Note: the PDK is modified. The flow below ran on ASAP7 with modified .lib files, in which the cells' delays, pin capacitances and power were randomly rescaled. The results are therefore not those of the original ASAP7. The other PDK files (.lef, .gds, wire RC) are unchanged.

--- src/rtl/bicubic_sched_pkg.sv ---
// Shared constants and state encoding for the bicubic tile scheduler and the
// value buffer that sizes its thresholds from the same source dimensions.
package bicubic_sched_pkg;

  typedef enum logic [1:0] {
    ST_IDLE  = 2'd0,
    ST_ISSUE = 2'd1,
    ST_DRAIN = 2'd2,
    ST_DONE  = 2'd3
  } sched_state_e;

  localparam int DEF_SRC_W        = 320;
  localparam int DEF_SRC_H        = 240;
  localparam int DEF_XW           = 10;
  localparam int DEF_YW           = 10;
  localparam int DEF_MAX_INFLIGHT = 4;
  localparam int DEF_CW           = 3;

endpackage

--- src/rtl/bicubic_tile_scheduler_if.sv ---
// Tile request channel from the scheduler to the interpolation core
// (valid/ready handshake carrying the source pixel coordinate).
interface bicubic_tile_scheduler_if #(
  parameter int XW = 10,
  parameter int YW = 10
);
  logic          req_valid;
  logic          req_ready;
  logic [XW-1:0] req_x;
  logic [YW-1:0] req_y;
  logic          req_last;

  modport master (
    output req_valid,
    output req_x,
    output req_y,
    output req_last,
    input  req_ready
  );

  modport slave (
    input  req_valid,
    input  req_x,
    input  req_y,
    input  req_last,
    output req_ready
  );
endinterface

--- src/rtl/bicubic_credit_counter.sv ---
// Tracks requests accepted but not yet returned as tiles; saturates at the
// credit limit and flags a return that arrives with nothing outstanding.
module bicubic_credit_counter
  import bicubic_sched_pkg::*;
#(
  parameter int MAX_INFLIGHT = DEF_MAX_INFLIGHT,
  parameter int CW           = DEF_CW
) (
  input  logic          clk_i,
  input  logic          rstn_i,
  input  logic          inc_i,
  input  logic          dec_i,
  output logic [CW-1:0] count_o,
  output logic [CW-1:0] count_next_o,
  output logic          underflow_o
);

  localparam logic [CW-1:0] MAX_C = CW'(MAX_INFLIGHT);

  logic [CW-1:0] count_q;
  logic [CW-1:0] count_d;

  always_comb begin
    count_d     = count_q;
    underflow_o = 1'b0;
    if (dec_i && (count_q == '0)) begin
      underflow_o = 1'b1;
    end
    if (inc_i && !dec_i) begin
      count_d = (count_q >= MAX_C) ? MAX_C : count_q + 1'b1;
    end else if (dec_i && !inc_i && (count_q != '0)) begin
      count_d = count_q - 1'b1;
    end
  end

  always_ff @(posedge clk_i) begin
    if (!rstn_i) begin
      count_q <= '0;
    end else begin
      count_q <= count_d;
    end
  end

  assign count_o      = count_q;
  assign count_next_o = count_d;

endmodule

--- src/rtl/bicubic_tile_scheduler.sv ---
// Frame-level sequencer: walks source pixels in raster order, issuing one
// 4x4 tile request per pixel under buffer back-pressure and a credit limit.
module bicubic_tile_scheduler
  import bicubic_sched_pkg::*;
#(
  parameter int SRC_W        = DEF_SRC_W,
  parameter int SRC_H        = DEF_SRC_H,
  parameter int XW           = DEF_XW,
  parameter int YW           = DEF_YW,
  parameter int MAX_INFLIGHT = DEF_MAX_INFLIGHT,
  parameter int CW           = DEF_CW
) (
  input  logic                     i_clk,
  input  logic                     i_rstn,
  input  logic                     i_start,
  output logic                     o_busy,
  output logic                     o_done,
  input  logic                     i_load_ready,
  bicubic_tile_scheduler_if.master req_if,
  input  logic                     i_tile_valid,
  input  logic                     i_eof,
  output logic [15:0]              o_frame_cnt,
  output logic                     o_err
);

  localparam logic [XW-1:0] X_LAST = XW'(SRC_W - 1);
  localparam logic [YW-1:0] Y_LAST = YW'(SRC_H - 1);
  localparam logic [CW-1:0] MAX_C  = CW'(MAX_INFLIGHT);

  sched_state_e  state_q, state_d;
  logic [XW-1:0] x_q, x_d;
  logic [YW-1:0] y_q, y_d;
  logic          all_issued_q, all_issued_d;
  logic          eof_seen_q, eof_seen_d;
  logic          valid_q, valid_d;
  logic [XW-1:0] req_x_q, req_x_d;
  logic [YW-1:0] req_y_q, req_y_d;
  logic          last_q, last_d;
  logic [15:0]   frame_cnt_q, frame_cnt_d;
  logic          err_q, err_d;

  logic          hs;
  logic          new_req;
  logic          at_last_pixel;
  logic [CW-1:0] inflight;
  logic [CW-1:0] inflight_next;
  logic          underflow;

  assign hs            = valid_q && req_if.req_ready;
  assign at_last_pixel = (x_q == X_LAST) && (y_q == Y_LAST);

  bicubic_credit_counter #(
    .MAX_INFLIGHT(MAX_INFLIGHT),
    .CW          (CW)
  ) u_credit (
    .clk_i       (i_clk),
    .rstn_i      (i_rstn),
    .inc_i       (hs),
    .dec_i       (i_tile_valid),
    .count_o     (inflight),
    .count_next_o(inflight_next),
    .underflow_o (underflow)
  );

  always_ff @(posedge i_clk) begin
    if (!i_rstn) begin
      state_q <= ST_IDLE;
    end else begin
      state_q <= state_d;
    end
  end

  always_comb begin
    state_d = state_q;
    unique case (state_q)
      ST_IDLE:  if (i_start) state_d = ST_ISSUE;
      ST_ISSUE: if (hs && last_q) state_d = ST_DRAIN;
      ST_DRAIN: if ((inflight == '0) && eof_seen_q) state_d = ST_DONE;
      ST_DONE:  state_d = ST_IDLE;
      default:  state_d = ST_IDLE;
    endcase
  end

  always_comb begin
    o_busy = (state_q == ST_ISSUE) || (state_q == ST_DRAIN);
    o_done = (state_q == ST_DONE);
  end

  // A new request is loaded only once the state has been ISSUE for a full
  // cycle, so the first valid follows the start pulse by two edges.
  always_comb begin
    x_d          = x_q;
    y_d          = y_q;
    all_issued_d = all_issued_q;
    eof_seen_d   = eof_seen_q;
    valid_d      = valid_q;
    req_x_d      = req_x_q;
    req_y_d      = req_y_q;
    last_d       = last_q;
    frame_cnt_d  = frame_cnt_q;
    err_d        = err_q | underflow | ((state_q == ST_ISSUE) && i_eof);
    new_req      = (state_q == ST_ISSUE) && (state_d == ST_ISSUE) &&
                   (!valid_q || hs) && !all_issued_q && i_load_ready &&
                   (inflight_next < MAX_C);

    if ((state_q == ST_IDLE) && i_start) begin
      x_d          = '0;
      y_d          = '0;
      all_issued_d = 1'b0;
      eof_seen_d   = 1'b0;
      last_d       = 1'b0;
    end
    if ((state_q == ST_DRAIN) && i_eof) begin
      eof_seen_d = 1'b1;
    end
    if (hs) begin
      valid_d = 1'b0;
    end
    if (new_req) begin
      valid_d      = 1'b1;
      req_x_d      = x_q;
      req_y_d      = y_q;
      last_d       = at_last_pixel;
      all_issued_d = at_last_pixel;
      if (x_q == X_LAST) begin
        x_d = '0;
        y_d = y_q + 1'b1;
      end else begin
        x_d = x_q + 1'b1;
      end
    end
    if ((state_q == ST_DRAIN) && (state_d == ST_DONE)) begin
      frame_cnt_d = frame_cnt_q + 16'd1;
    end
  end

  always_ff @(posedge i_clk) begin
    if (!i_rstn) begin
      x_q          <= '0;
      y_q          <= '0;
      all_issued_q <= 1'b0;
      eof_seen_q   <= 1'b0;
      valid_q      <= 1'b0;
      req_x_q      <= '0;
      req_y_q      <= '0;
      last_q       <= 1'b0;
      frame_cnt_q  <= '0;
      err_q        <= 1'b0;
    end else begin
      x_q          <= x_d;
      y_q          <= y_d;
      all_issued_q <= all_issued_d;
      eof_seen_q   <= eof_seen_d;
      valid_q      <= valid_d;
      req_x_q      <= req_x_d;
      req_y_q      <= req_y_d;
      last_q       <= last_d;
      frame_cnt_q  <= frame_cnt_d;
      err_q        <= err_d;
    end
  end

  assign req_if.req_valid = valid_q;
  assign req_if.req_x     = req_x_q;
  assign req_if.req_y     = req_y_q;
  assign req_if.req_last  = last_q;
  assign o_frame_cnt      = frame_cnt_q;
  assign o_err            = err_q;

endmodule

--- src/flat_wrapper.sv ---
// flat-port wrapper written by rule: the top's interface ports become plain ports
module bicubic_tile_scheduler_flat import bicubic_sched_pkg::*;
#(
  parameter int SRC_W        = DEF_SRC_W,
  parameter int SRC_H        = DEF_SRC_H,
  parameter int XW           = DEF_XW,
  parameter int YW           = DEF_YW,
  parameter int MAX_INFLIGHT = DEF_MAX_INFLIGHT,
  parameter int CW           = DEF_CW
)
  (i_clk, i_rstn, i_start, o_busy, o_done, i_load_ready, i_tile_valid, i_eof, o_frame_cnt, o_err, req_if_req_valid, req_if_req_x, req_if_req_y, req_if_req_last, req_if_req_ready);
  bicubic_tile_scheduler_if #(.XW(XW), .YW(YW)) req_if_i ();
  input  logic i_clk;
  input  logic i_rstn;
  input  logic i_start;
  output logic o_busy;
  output logic o_done;
  input  logic i_load_ready;
  input  logic i_tile_valid;
  input  logic i_eof;
  output logic [15:0] o_frame_cnt;
  output logic o_err;
  output wire logic [$bits(req_if_i.req_valid)-1:0] req_if_req_valid;
  output wire logic [$bits(req_if_i.req_x)-1:0] req_if_req_x;
  output wire logic [$bits(req_if_i.req_y)-1:0] req_if_req_y;
  output wire logic [$bits(req_if_i.req_last)-1:0] req_if_req_last;
  input wire logic [$bits(req_if_i.req_ready)-1:0] req_if_req_ready;
  assign req_if_req_valid = req_if_i.req_valid;
  assign req_if_req_x = req_if_i.req_x;
  assign req_if_req_y = req_if_i.req_y;
  assign req_if_req_last = req_if_i.req_last;
  assign req_if_i.req_ready = req_if_req_ready;
  bicubic_tile_scheduler #(.SRC_W(SRC_W), .SRC_H(SRC_H), .XW(XW), .YW(YW), .MAX_INFLIGHT(MAX_INFLIGHT), .CW(CW)) u_core (.i_clk(i_clk), .i_rstn(i_rstn), .i_start(i_start), .o_busy(o_busy), .o_done(o_done), .i_load_ready(i_load_ready), .req_if(req_if_i), .i_tile_valid(i_tile_valid), .i_eof(i_eof), .o_frame_cnt(o_frame_cnt), .o_err(o_err));
endmodule
--- config.mk ---
export PLATFORM = asap7
export DESIGN_NAME = bicubic_tile_scheduler_flat
export DESIGN_NICKNAME = d
export VERILOG_FILES = /design/src/rtl/bicubic_sched_pkg.sv /design/src/rtl/bicubic_tile_scheduler_if.sv /design/src/rtl/bicubic_credit_counter.sv /design/src/rtl/bicubic_tile_scheduler.sv /design/src/flat_wrapper.sv
export SDC_FILE = /design/constraint.sdc
export NUM_CORES = 1
export LEC_CHECK = 0
export ABC_CLOCK_PERIOD_IN_PS = 720
export BUFFER_PORTS_ARGS = -buffer_cell BUFx2_ASAP7_75t_R
export CAP_MARGIN = 40
export CORE_UTILIZATION = 45
export CORNER = TC
export DETAILED_ROUTE_END_ITERATION = 8
export HOLD_SLACK_MARGIN = 15.0
export PLACE_DENSITY = 0.66
export SYNTH_ARGS = -nofsm -noshare
export SYNTH_HDL_FRONTEND = slang
export SYNTH_HIERARCHICAL = 1
export SYNTH_MINIMUM_KEEP_SIZE = 0
export SYNTH_SLANG_ARGS = --single-unit
export TC_NLDM_LIB_FILES = /design/modified/asap7sc7p5t_AO_RVT_TT_nldm_211120.lib /design/modified/asap7sc7p5t_INVBUF_RVT_TT_nldm_220122.lib /design/modified/asap7sc7p5t_OA_RVT_TT_nldm_211120.lib /design/modified/asap7sc7p5t_SIMPLE_RVT_TT_nldm_211120.lib /design/modified/asap7sc7p5t_SEQ_RVT_TT_nldm_220123.lib
--- constraint.sdc ---
# times in ps, capacitances in fF
create_clock -name i_clk -period 720 [get_ports i_clk]
set_input_delay 144 -clock i_clk [delete_from_list [all_inputs] [get_ports i_clk]]
set_output_delay 144 -clock i_clk [all_outputs]
set_load 10 [all_outputs]
--- asap7_excerpts/config.mk ---
# From asap7/config.mk (excerpt)
# A value set with ?= is a default, which the design's own settings replace.
export DONT_USE_CELLS          = *x1p*_ASAP7* *xp*_ASAP7*
export DONT_USE_CELLS          += SDF* ICG*
export IO_PLACER_H             ?= M4
export IO_PLACER_V             ?= M5
export PLACE_DENSITY ?= 0.60
export MIN_ROUTING_LAYER       ?= M2
export MIN_CLK_ROUTING_LAYER   ?= M4
export MAX_ROUTING_LAYER       ?= M7
--- asap7_excerpts/tech.lef ---
# From asap7/lef/asap7_tech_1x_201209.lef (excerpt)
LAYER M2
  TYPE ROUTING ;
  DIRECTION HORIZONTAL ;
  WIDTH 0.018 ;
  PITCH 0.045 0.036 ;
END M2
LAYER M3
  TYPE ROUTING ;
  DIRECTION VERTICAL ;
  PITCH 0.036 ;
  WIDTH 0.018 ;
END M3
LAYER M4
  TYPE ROUTING ;
  DIRECTION HORIZONTAL ;
  PITCH 0.048 ;
  WIDTH 0.024 ;
END M4
LAYER M5
  TYPE ROUTING ;
  DIRECTION VERTICAL ;
  PITCH 0.048 ;
  WIDTH 0.024 ;
END M5
LAYER M6
  TYPE ROUTING ;
  DIRECTION HORIZONTAL ;
  PITCH 0.064 ;
  WIDTH 0.032 ;
END M6
LAYER M7
  TYPE ROUTING ;
  DIRECTION VERTICAL ;
  PITCH 0.064 ;
  WIDTH 0.032 ;
  TYPE ROUTING ;
  DIRECTION VERTICAL ;
END M7
# From asap7/lef/asap7sc7p5t_28_R_1x_220121a.lef (excerpt)
SITE asap7sc7p5t
  CLASS CORE ;
  SIZE 0.054 BY 0.270 ;
END asap7sc7p5t
--- asap7_excerpts/setRC.tcl ---
# From asap7/setRC.tcl (excerpt)
# kohm/um and fF/um, for estimates until the routed wires are extracted.
set_layer_rc -layer M2 -resistance 4.62311E-02 -capacitance 1.84542E-01
set_layer_rc -layer M3 -resistance 3.63251E-02 -capacitance 1.53955E-01
set_layer_rc -layer M4 -resistance 2.03083E-02 -capacitance 1.89434E-01
set_layer_rc -layer M5 -resistance 1.93005E-02 -capacitance 1.71593E-01
set_layer_rc -layer M6 -resistance 1.18619E-02 -capacitance 1.76146E-01
set_layer_rc -layer M7 -resistance 1.25311E-02 -capacitance 1.47030E-01
set_wire_rc -signal -resistance 3.23151E-02 -capacitance 1.73323E-01
set_wire_rc -clock -resistance 5.13971E-02 -capacitance 1.44549E-01
--- asap7_excerpts/modified/cells.lib ---
/* modified .lib: these are not the original PDK's values */
/* An excerpt, not the whole library; the values are the modified ones that the flow read. Cells:
   for some kinds of gate, the type with the most instances after synthesis of the first run. Some
   cells of the worst setup path after synthesis of the first run are included. Delay tables are
   given for some arcs of that path, cut to the rows and columns near its slews and loads. Of an
   arc's conditions, only those that set its delay on the path are kept. The other tables are
   samples, cut to their first index points. Units and nominal conditions, the same in each file,
   are given once. Everything else is left out. */
/* /design/modified/asap7sc7p5t_AO_RVT_TT_nldm_211120.lib (modified) */
library (asap7sc7p5t_AO_RVT_TT_nldm_211120) {
  delay_model : table_lookup;
  capacitive_load_unit (1,ff);
  leakage_power_unit : "1pW";
  time_unit : "1ps";
  voltage_unit : "1V";
  nom_voltage : 0.7;
  lu_table_template (delay_template_7x7_x1) {
    variable_1 : input_net_transition;
    variable_2 : total_output_net_capacitance;
  }
  cell (AO21x1_ASAP7_75t_R) {
    area : 0.08748;
    leakage_power () {
      value : 128.613;
    }
    pin (Y) {
      direction : output;
      function : "(A1 * A2) + (B)";
      max_capacitance : 46.08;
    }
    pin (A1) {
      direction : input;
      capacitance : 0.394778;
    }
    pin (A2) {
      direction : input;
      capacitance : 0.404714;
    }
    pin (B) {
      direction : input;
      capacitance : 0.405223;
    }
  }
  cell (AO22x2_ASAP7_75t_R) {
    area : 0.1458;
    pin (Y) {
      direction : output;
      function : "(A1 * A2) + (B1 * B2)";
      max_capacitance : 92.16;
      timing () {
        related_pin : "A2";
        timing_sense : positive_unate;
        timing_type : combinational;
        when : "(A1 * !B1 * B2)";
        cell_fall (delay_template_7x7_x1) {
          index_1 ("10, 20");
          index_2 ("1.44, 2.88");
          values ( \
            "49.3674, 55.7158", \
            "53.955, 60.2974" \
          );
        }
      }
    }
    pin (A1) {
      direction : input;
      capacitance : 0.362238;
    }
    pin (A2) {
      direction : input;
      capacitance : 0.396661;
    }
    pin (B1) {
      direction : input;
      capacitance : 0.387737;
    }
    pin (B2) {
      direction : input;
      capacitance : 0.415273;
    }
  }
}
/* /design/modified/asap7sc7p5t_INVBUF_RVT_TT_nldm_220122.lib (modified) */
library (asap7sc7p5t_INVBUF_RVT_TT_nldm_211120) {
  lu_table_template (delay_template_7x7_x1) {
    variable_1 : input_net_transition;
    variable_2 : total_output_net_capacitance;
  }
  power_lut_template (power_template_7x7_x1) {
    variable_1 : input_transition_time;
    variable_2 : total_output_net_capacitance;
  }
  cell (BUFx2_ASAP7_75t_R) {
    area : 0.0729;
    leakage_power () {
      value : 154.161;
    }
    pin (Y) {
      direction : output;
      function : "A";
      max_capacitance : 92.16;
      timing () {
        related_pin : "A";
        timing_sense : positive_unate;
        timing_type : combinational;
        cell_rise (delay_template_7x7_x1) {
          index_1 ("5, 10, 20");
          index_2 ("1.44, 2.88, 5.76");
          values ( \
            "16.9677, 20.2898, 26.2761", \
            "18.7488, 22.0011, 28.0971", \
            "21.9856, 25.2599, 31.2197" \
          );
        }
      }
      internal_power () {
        related_pin : "A";
        rise_power (power_template_7x7_x1) {
          index_1 ("5, 10");
          index_2 ("1.44, 2.88, 5.76");
          values ( \
            "0.10949, 0.114726, 0.119454", \
            "0.107193, 0.111994, 0.117349" \
          );
        }
      }
    }
    pin (A) {
      direction : input;
      capacitance : 0.470166;
    }
  }
  cell (INVx1_ASAP7_75t_R) {
    area : 0.04374;
    leakage_power () {
      value : 83.3888;
    }
    pin (Y) {
      direction : output;
      function : "!A";
      max_capacitance : 46.08;
      timing () {
        related_pin : "A";
        timing_sense : negative_unate;
        timing_type : combinational;
        cell_fall (delay_template_7x7_x1) {
          index_1 ("20, 40, 80, 160");
          index_2 ("2.88, 5.76, 11.52");
          values ( \
            "34.4112, 51.7934, 86.7661", \
            "45.9706, 65.5416, 100.335", \
            "62.0776, 88.1565, 127.228", \
            "82.9635, 119.172, 172.282" \
          );
        }
      }
    }
    pin (A) {
      direction : input;
      capacitance : 0.588932;
    }
  }
}
/* /design/modified/asap7sc7p5t_OA_RVT_TT_nldm_211120.lib (modified) */
library (asap7sc7p5t_OA_RVT_TT_nldm_211120) {
  lu_table_template (delay_template_7x7_x1) {
    variable_1 : input_net_transition;
    variable_2 : total_output_net_capacitance;
  }
  power_lut_template (power_template_7x7_x1) {
    variable_1 : input_transition_time;
    variable_2 : total_output_net_capacitance;
  }
  cell (OA211x2_ASAP7_75t_R) {
    area : 0.11664;
    leakage_power () {
      value : 202.811;
    }
    pin (Y) {
      direction : output;
      function : "(A1 * B * C) + (A2 * B * C)";
      max_capacitance : 92.16;
      timing () {
        related_pin : "B";
        timing_sense : positive_unate;
        timing_type : combinational;
        when : "(A1 * !A2 * C)";
        cell_rise (delay_template_7x7_x1) {
          index_1 ("10, 20, 40, 80");
          index_2 ("1.44, 2.88, 5.76");
          values ( \
            "41.9578, 48.1294, 58.4438", \
            "45.5216, 51.6902, 61.9944", \
            "52.56, 58.615, 68.9779", \
            "62.4703, 68.8322, 79.3437" \
          );
        }
      }
      internal_power () {
        related_pin : "C";
        when : "(!A1 * A2 * B)";
        rise_power (power_template_7x7_x1) {
          index_1 ("5, 10, 20");
          index_2 ("1.44, 2.88, 5.76");
          values ( \
            "0.103997, 0.107413, 0.111778", \
            "0.102908, 0.106401, 0.111065", \
            "0.102132, 0.105357, 0.109741" \
          );
        }
      }
    }
    pin (A1) {
      direction : input;
      capacitance : 0.37095;
    }
    pin (A2) {
      direction : input;
      capacitance : 0.39285;
    }
    pin (B) {
      direction : input;
      capacitance : 0.299297;
    }
    pin (C) {
      direction : input;
      capacitance : 0.307385;
    }
  }
}
/* /design/modified/asap7sc7p5t_SIMPLE_RVT_TT_nldm_211120.lib (modified) */
library (asap7sc7p5t_SIMPLE_RVT_TT_nldm_211120) {
  lu_table_template (delay_template_7x7_x1) {
    variable_1 : input_net_transition;
    variable_2 : total_output_net_capacitance;
  }
  cell (AND2x2_ASAP7_75t_R) {
    area : 0.08748;
    pin (Y) {
      direction : output;
      function : "(A * B)";
      max_capacitance : 92.16;
      timing () {
        related_pin : "A";
        timing_sense : positive_unate;
        timing_type : combinational;
        cell_fall (delay_template_7x7_x1) {
          index_1 ("80, 160");
          index_2 ("1.44, 2.88, 5.76");
          values ( \
            "46.6307, 50.4465, 56.6523", \
            "62.1872, 66.4106, 72.9958" \
          );
        }
      }
    }
    pin (A) {
      direction : input;
      capacitance : 0.434993;
    }
    pin (B) {
      direction : input;
      capacitance : 0.47369;
    }
  }
  cell (AND3x1_ASAP7_75t_R) {
    area : 0.08748;
    leakage_power () {
      value : 143.079;
    }
    pin (Y) {
      direction : output;
      function : "(A * B * C)";
      max_capacitance : 46.08;
    }
    pin (A) {
      direction : input;
      capacitance : 0.53078;
    }
    pin (B) {
      direction : input;
      capacitance : 0.497714;
    }
    pin (C) {
      direction : input;
      capacitance : 0.497061;
    }
  }
  cell (NAND2x1_ASAP7_75t_R) {
    area : 0.08748;
    leakage_power () {
      value : 116.781;
    }
    pin (Y) {
      direction : output;
      function : "(!A) + (!B)";
      max_capacitance : 46.08;
      timing () {
        related_pin : "A";
        timing_sense : negative_unate;
        timing_type : combinational;
        cell_rise (delay_template_7x7_x1) {
          index_1 ("5, 10, 20");
          index_2 ("0.72, 1.44, 2.88");
          values ( \
            "18.9901, 24.4146, 34.9947", \
            "22.1293, 27.7318, 38.2766", \
            "28.8238, 34.3207, 44.9962" \
          );
        }
      }
    }
    pin (A) {
      direction : input;
      capacitance : 0.891165;
    }
    pin (B) {
      direction : input;
      capacitance : 0.891298;
    }
  }
  cell (NOR2x1_ASAP7_75t_R) {
    area : 0.08748;
    leakage_power () {
      value : 154.278;
    }
    pin (Y) {
      direction : output;
      function : "(!A * !B)";
      max_capacitance : 46.08;
      timing () {
        related_pin : "A";
        timing_sense : negative_unate;
        timing_type : combinational;
        cell_rise (delay_template_7x7_x1) {
          index_1 ("5, 10");
          index_2 ("0.72, 1.44");
          values ( \
            "14.0542, 18.3027", \
            "16.3311, 20.6131" \
          );
        }
      }
    }
    pin (A) {
      direction : input;
      capacitance : 0.75102;
    }
    pin (B) {
      direction : input;
      capacitance : 0.762885;
    }
  }
  cell (OR3x1_ASAP7_75t_R) {
    area : 0.08748;
    leakage_power () {
      value : 115.58;
    }
    pin (Y) {
      direction : output;
      function : "(A) + (B) + (C)";
      max_capacitance : 46.08;
      timing () {
        related_pin : "C";
        timing_sense : positive_unate;
        timing_type : combinational;
        cell_fall (delay_template_7x7_x1) {
          index_1 ("20, 40, 80");
          index_2 ("0.72, 1.44, 2.88");
          values ( \
            "51.7298, 57.6921, 67.5286", \
            "57.8517, 63.8728, 73.7774", \
            "66.6175, 72.8944, 83.1429" \
          );
        }
      }
    }
    pin (A) {
      direction : input;
      capacitance : 0.561934;
    }
    pin (B) {
      direction : input;
      capacitance : 0.525409;
    }
    pin (C) {
      direction : input;
      capacitance : 0.525681;
    }
  }
  cell (XNOR2x2_ASAP7_75t_R) {
    area : 0.16038;
    leakage_power () {
      value : 366.632;
    }
    pin (Y) {
      direction : output;
      function : "(A * B) + (!A * !B)";
      max_capacitance : 92.16;
      timing () {
        related_pin : "A";
        timing_sense : positive_unate;
        timing_type : combinational;
        when : "B";
        cell_rise (delay_template_7x7_x1) {
          index_1 ("5, 10");
          index_2 ("1.44, 2.88, 5.76");
          values ( \
            "30.8349, 36.0387, 44.9753", \
            "32.4606, 37.6638, 46.6022" \
          );
        }
      }
    }
    pin (A) {
      direction : input;
      capacitance : 0.719765;
    }
    pin (B) {
      direction : input;
      capacitance : 0.695858;
    }
  }
}
/* /design/modified/asap7sc7p5t_SEQ_RVT_TT_nldm_220123.lib (modified) */
library (asap7sc7p5t_SEQ_RVT_TT_nldm_220123) {
  lu_table_template (delay_template_7x7) {
    variable_1 : input_net_transition;
    variable_2 : total_output_net_capacitance;
  }
  power_lut_template (passive_power_template_7x1) {
    variable_1 : input_transition_time;
  }
  cell (DFFHQNx1_ASAP7_75t_R) {
    area : 0.2916;
    leakage_power () {
      value : 225.142;
    }
    pin (QN) {
      direction : output;
      function : "IQN";
      max_capacitance : 46.08;
      timing () {
        related_pin : "CLK";
        timing_sense : non_unate;
        timing_type : rising_edge;
        cell_rise (delay_template_7x7) {
          index_1 ("5, 10");
          index_2 ("2.88, 5.76");
          values ( \
            "84.7668, 103.664", \
            "87.2275, 106.122" \
          );
        }
      }
    }
    pin (CLK) {
      direction : input;
      capacitance : 0.488978;
      internal_power () {
        when : "(!D * !QN)";
        fall_power (passive_power_template_7x1) {
          index_1 ("5, 10, 20");
          values ( \
            "0.304134, 0.302315, 0.299188" \
          );
        }
      }
    }
    pin (D) {
      direction : input;
      capacitance : 0.575587;
    }
    ff (IQN,IQNN) {
      clocked_on : "CLK";
      next_state : "!D";
    }
  }
}
Results with the modified .lib:
### Cells and area after synthesis of the first run, for the excerpt's cell types

Instances and area:

| library cell | count | area (µm²) |
|---|---|---|
| INVx1 | 69 | 3.018 |
| DFFHQNx1 | 65 | 18.954 |
| BUFx2 | 61 | 4.447 |
| OA211x2 | 35 | 4.082 |
| OR3x1 | 32 | 2.799 |
| AND3x1 | 25 | 2.187 |
| AND2x2 | 23 | 2.012 |
| AO21x1 | 18 | 1.575 |
| NAND2x1 | 7 | 0.612 |
| NOR2x1 | 6 | 0.525 |
| XNOR2x2 | 5 | 0.802 |
| AO22x2 | 1 | 0.146 |
| other types (22) | 93 | 10.323 |
| all cells | 440 | 51.482 |

### Worst setup path after synthesis of the first run, arc by arc

OpenSTA, ideal clock, no wires.

| start of the path | value |
|---|---|
| path type | reg2reg |
| clock arrival at the launching flip-flop | 0.0 ps |

Arcs:

| library cell | pins | transitions | input slew (ps) | fanout | output load (fF) | cell delay (ps) | output arrival (ps) |
|---|---|---|---|---|---|---|---|
| DFFHQNx1 | CLK->QN | rise->rise | 0.0 | 5 | 3.08 | 83.6 | 83.6 |
| INVx1 | A->Y | rise->fall | 55.1 | 2 | 10.42 | 103.6 | 187.2 |
| AND2x2 | A->Y | fall->fall | 143.3 | 7 | 4.44 | 66.6 | 253.8 |
| OR3x1 | C->Y | fall->fall | 26.3 | 1 | 0.40 | 51.0 | 304.8 |
| AO22x2 | A2->Y | fall->fall | 17.2 | 1 | 1.06 | 51.0 | 355.8 |
| BUFx6f | A->Y | fall->fall | 19.1 | 3 | 2.02 | 20.1 | 375.8 |
| OR4x1 | D->Y | fall->fall | 7.0 | 5 | 2.47 | 76.1 | 452.0 |
| OA21x2 | A1->Y | fall->fall | 47.6 | 3 | 1.34 | 49.6 | 501.6 |
| BUFx2 | A->Y | fall->fall | 17.6 | 10 | 4.70 | 29.0 | 530.5 |
| OAI21x1 | A2->Y | fall->rise | 20.1 | 1 | 0.30 | 18.5 | 549.0 |
| OA211x2 | B->Y | rise->rise | 25.8 | 1 | 0.47 | 43.4 | 592.4 |
| BUFx2 | A->Y | rise->rise | 15.3 | 1 | 0.58 | 18.5 | 610.9 |

| at the end point | value |
|---|---|
| arrival time | 610.9 ps |
| data required time | 698.7 ps |
| setup slack | 87.8 ps |

Results with the modified .lib:
==> out/metrics.cfg, run 1 <==
[global_route]
grt_use_total_pct = 6.97
first_global_vias = 3329
grt_pass1_wl_um = 1490
grt_remaining_overflow = 0
grt_max_degree = 51

[clocking]
htreeDepth = 3
cts_setup_buffers = 0
cts_root_buf = BUFx4
cts_sinks = 65
insertion_delay_ps = 60
cts_buffers = 9
ctsHoldBuffers = 0
path_clk_slew_ps = 22
cts.repair.resized = 0
cts_buffer_depth = 2
cts_tree = built

[final_layout]
drive_gt1_share_pct = 40.6
regArea_um2 = 19.0
areaGrowthSynthToFinish_pct = 6.47
multiInputGateArea_um2 = 24.3
nets = 445
n_antenna_cell = 0
fillers = 607

[power]
internal_power_uw = 94.2
ir_worst_vdd_mv = 1.83
totalPowerFinal_uw = 151
p_sw_uw = 57.0
pwr-share-comb_pct = 15.5
power_density_nw_per_um2 = 2760
p_sw_share_pct = 37.7
leakagePower_uw = 0.0650
clockPowerShare_pct = 45.4
pwr-share-seq_pct = 39.1

[setup_path]
criticalPathCategory = reg -> reg
crit_path_end_kind = flop
startpoint_type = flop
worst_path_most_repeated_cell = OR4x1
arrival_ps = 638
crit_required_ps = 774
worst-path-max-fanout = 8
worst_path_max_delay_cell = OR5x1
cpPeakStageDelay_ps = 122
crit_chain = INVx6 > OR4x1 > OR5x1 > BUFx3 > OR4x1 > OA211x2 > AO21x1

[drt]
drt_iter0_drc = 88
drc = 0
drt_pass1_iterations = 4
wl_m4_um = 69
antenna_left = 0
via_per_inst = 6.76
routed-wl-m3_um = 435
wl_m2_um = 383
vias = 3524
routed_wl_um = 911
wl_per_cell_um = 1.75

[logic_synthesis]
synthesis.area_um2 = 51.4
synth_warnings = 34
synthCells = 439
syn_nets = 446
syn_avg_cell_area_um2 = 0.117

[timing]
worstMarginPinSlew_ps = 150
final_hold_viol_count = 0
slew_headroom_pct = 53.2
rsz0062_at_grt = no
fmax_ghz = 1.71
maxSlewViolCount = 0
fin_setup_tns_ps = 0
finClkSkew_ps = 2.91
period_share_pct = 81.1
period_needed_ps = 584
finalSetupViolations = 0

[job]
max-cap-violations = 0

[die]
row_count = 39
die_h_um = 12.7
core_um2 = 112
initial_core_util_pct = 45.9
num_io_pins = 48
fp.dieW_um = 12.7
dieArea_um2 = 161

[placed_design]
dp_hpwl_um = 656
port_buffers = 47
place.gp.congestion = 0.571

[status]
outcome = complete, no violations

[min_path]
hold_class = reg -> reg

[power by group through the flow]
stage	combinational, uW	clock (uW)	sequential (uW)
6_report	23.4	68.7	59.2
5_1_grt	24.5	73.2	59.3
4_1_cts	23.5	70.0	59.2
3_5_place_dp	23.5	0	61.5
3_3_place_gp	23.4	0	61.5
2_1_floorplan	21.0	0	61.2
[through the flow]
step | instances | hold slack, ps | area (um^2) | utilization [%] | setup slack (ps)
6_report | 521 | 96.8 | 54.7 | 48.8 | 136
5_1_grt | 521 | 100 | 54.7 | 48.8 | 121
3_5_place_dp | 505 | 95.7 | 52.8 | 47.1 | 123
2_1_floorplan | 439 | 89.5 | 51.4 | - | 87.8
4_1_cts | 521 | 96.2 | 54.7 | 48.8 | 136
3_3_place_gp | 505 | 95.1 | 52.8 | 47.1 | 128
[cell type report]
cell class	count	share of cell area, %
Multi-Input combinational cell	238	44.4
Tap cell	78	4.16
Clock buffer	15	3.44
Sequential cell	65	34.6
Inverter	73	6.31
Clock inverter	1	0.133
Timing Repair Buffer	51	6.90
[critical path, delay by kind of cell (launching register included)]
kind            cells  cell delay, ps
flops               1             110
buf+inv             2              74
compound gates      2             108
simple gates        3             283
[worst paths after layout]
kind / startpoint / endpoint / slack [ps] / cells after the start
setup / recovery: u_core/u_credit/count_o[1] / u_core/o_frame_cnt[15] / 136 / 7
hold / removal: u_core/req_if.req_x[0] / u_core/req_if.req_x[0] / 97 / 1
setup reg to reg: u_core/u_credit/count_o[1] / u_core/o_frame_cnt[15] / 136 / 7
hold reg to reg: u_core/req_if.req_x[0] / u_core/req_if.req_x[0] / 97 / 1
[sequential cells by signal (all words and copies together) (netlist names)]
register                 flops
u_core/u_credit/count_o      3
u_core/req_if.req_y         10
u_core/x_q                  10
u_core/y_q                  10
u_core/state_q               2
u_core/o_err                 1
u_core/req_if.req_valid      1
u_core/eof_seen_q            1
u_core/o_frame_cnt          16
u_core/req_if.req_last       1
u_core/req_if.req_x         10
[cell usage in the layout, fill, tap and decap left out, types with 11 or more instances in the layout]
| master | n |
|---|---|
| OR3x1 | 32 |
| DFFHQNx1 | 65 |
| OA21x2 | 29 |
| AND3x1 | 25 |
| BUFx2 | 47 |
| OA211x2 | 35 |
| INVx1 | 69 |
| BUFx4 | 11 |
| AND2x2 | 23 |
| AO21x1 | 18 |
[metal layers]
metal | vias to the layer above | track usage (%) | part of all wire [%]
M5 | 0 | 1.98 | 2.5
M1 | 1450 | - | -
M2 | 1884 | 15.9 | 42
M4 | 37 | 2.70 | 7.6
M3 | 153 | 13.5 | 48
M6 | 0 | 0 | 0
M7 | - | 0 | 0
Power figures use the tool's default switching activity.
==> run 2, diff against run 1 <==
--- a/config.mk
+++ b/config.mk
@@ -5,7 +5,8 @@
 export SDC_FILE = /design/constraint.sdc
 export NUM_CORES = 1
 export LEC_CHECK = 0
-export ABC_CLOCK_PERIOD_IN_PS = 720
+export ABC_AREA = 1
+export ABC_CLOCK_PERIOD_IN_PS = 610
 export BUFFER_PORTS_ARGS = -buffer_cell BUFx2_ASAP7_75t_R
 export CAP_MARGIN = 40
 export CORE_UTILIZATION = 45
==> constraint.sdc (replaced) <==
# times in ps, capacitances in fF
create_clock -name i_clk -period 610 [get_ports i_clk]
set_input_delay 122 -clock i_clk [delete_from_list [all_inputs] [get_ports i_clk]]
set_output_delay 122 -clock i_clk [all_outputs]
set_load 10 [all_outputs]
Results with the modified .lib:
==> run 2 against run 1 <==
- utilization is 2.7 points higher
- largest power group unchanged
- maximum frequency is 6.3% higher
- register-to-register slack worse by 75 ps
- sequential cell count stayed put
- non-clock buffer count is 4 higher
- combinational power is 42% higher
- synthesized cell count is 3.2% higher
- worst hold slack better by 0.28 ps
- critical path depth is 5 higher
- critical path type unchanged
- clock skew is 1.2 ps higher
- global-route usage is 0.45 points higher
==> out/metrics.cfg, run 2 <==
[clocking]
cts_setup_buffers = 0
path_clk_slew_ps = 22
cts.repair.resized = 0
cts_buffer_depth = 2
ctsHoldBuffers = 0
htreeDepth = 3
cts_root_buf = BUFx4
cts_sinks = 65
cts_buffers = 9
cts_tree = built
insertion_delay_ps = 62

[timing]
fin_setup_tns_ps = 0
period_share_pct = 90.0
finalSetupViolations = 0
rsz0062_at_grt = no
period_needed_ps = 549
finClkSkew_ps = 4.13
worstMarginPinSlew_ps = 117
final_hold_viol_count = 0
fmax_ghz = 1.82
maxSlewViolCount = 0
slew_headroom_pct = 63.3

[power]
clockPowerShare_pct = 43.4
p_sw_uw = 75.4
pwr-share-comb_pct = 18.1
ir_worst_vdd_mv = 1.16
leakagePower_uw = 0.0684
internal_power_uw = 108
pwr-share-seq_pct = 38.5
power_density_nw_per_um2 = 3150
p_sw_share_pct = 41.0

[drt]
drt_iter0_drc = 53
drc = 0
antenna_left = 0
vias = 3524
drt_pass1_iterations = 4
routed_wl_um = 936
via_per_inst = 6.22
wl_per_cell_um = 1.65

[logic_synthesis]
synthesis.area_um2 = 52.7
syn_nets = 460
syn_avg_cell_area_um2 = 0.116
synth_warnings = 34
synthCells = 453

[setup_path]
crit_required_ps = 662
worst-path-max-fanout = 12
startpoint_type = flop
r2r_setup_slack_ps = 61
cpLargestDelayFamily = simple AND/OR/NAND/NOR gates
crit_path_end_kind = flop
worst_path_max_delay_cell = DFFHQNx1
crit_chain = INVx1 > AND2x2 > INVx1 > NAND2x1 > NOR2x1 > NOR2x2 > INVx1 > AND3x1 > AND2x4 > NOR2x1 > OAI21x1 > NOR3x1
arrival_ps = 601
timing.critical_path.buf_inv = 3
worst_path_most_repeated_cell = INVx1
cpPeakStageDelay_ps = 82
criticalPathCategory = reg -> reg

[status]
outcome = complete, no violations

[final_layout]
areaGrowthSynthToFinish_pct = 10.7
layout.cells.non_filler = 567
final_util_pct = 51.6
fillers = 630
mostFrequentLayoutCells = INVx1, DFFHQNx1, BUFx2, NOR2x1, AND3x1
drive_gt1_share_pct = 31.3
largest_reg_flops = 16
nets = 491
n_antenna_cell = 0
layout_commonest_cell = INVx1

[die]
die_h_um = 12.8
num_io_pins = 48
row_count = 39
core_um2 = 113
dieArea_um2 = 164
fp.dieW_um = 12.8
initial_core_util_pct = 46.6

[global_route]
grt_pass1_wl_um = 1560
grt_max_degree = 47
grt_remaining_overflow = 0
grt_use_total_pct = 7.42
first_global_vias = 3338

[placed_design]
dp_hpwl_um = 682
place_inst = 551
port_buffers = 47
place.gp.congestion = 0.516

[min_path]
hold_class = reg -> reg

[job]
max-cap-violations = 0

run 2: layer usage:
metal / GRT usage [%] / up-vias / routed length (um)
M1: - / 1489 / -
M2: 16.7 / 1863 / 395
M3: 14.0 / 137 / 445
M4: 3.40 / 35 / 65
M5: 2.41 / 0 / 29
M6: 0 / 0 / 0
M7: 0 / - / 0
run 2: area by class of cell:
class / count / area, um^2 / share of cell area (%)
clock inverter: 4 / 0.321 / 0.550
tap: 78 / 2.27 / 3.90
sequential: 65 / 19.0 / 32.5
timing repair buffer: 55 / 4.13 / 7.07
inverter: 77 / 3.47 / 5.95
clock buffer: 12 / 1.49 / 2.55
multi-input combinational: 276 / 27.7 / 47.5
run 2: worst min-delay path, stage by stage (launching register included):
cell and delay, ps:
DFFHQNx1 77, NAND2x1 20, AND3x1 21
run 2: path summary, 6_finish.rpt:
path                                              start             to  cells after the start
worst max-delay path            u_core/req_if.req_valid  u_core/x_q[9]                     12
worst min-delay path                      u_core/x_q[2]  u_core/x_q[2]                      2
worst max register to register  u_core/req_if.req_valid  u_core/x_q[9]                     12
worst min register to register            u_core/x_q[2]  u_core/x_q[2]                      2
run 2: power groups by stage:
stage          clock (uW)  combinational [uW]  sequential, uW
2_1_floorplan           0                29.2            73.5
3_3_place_gp            0                33.3            73.7
3_5_place_dp            0                33.5            73.7
4_1_cts              80.8                33.6            70.8
5_1_grt              85.1                35.2            71.0
6_report             79.8                33.3            70.8
run 2: stage by stage:
stage / hold slack (ps) / cell area (um^2) / worst slack (ps) / total power, uW
after detailed placement: 97.4 / 56.5 / 35.3 / 107
final: 97.1 / 58.3 / 61.0 / 184
after floorplan: 91.5 / 52.7 / 17.5 / 103
after global routing: 101 / 58.3 / 27.6 / 191
after global placement: 97.6 / 56.5 / 41.9 / 107
after CTS: 97.2 / 58.3 / 60.4 / 185
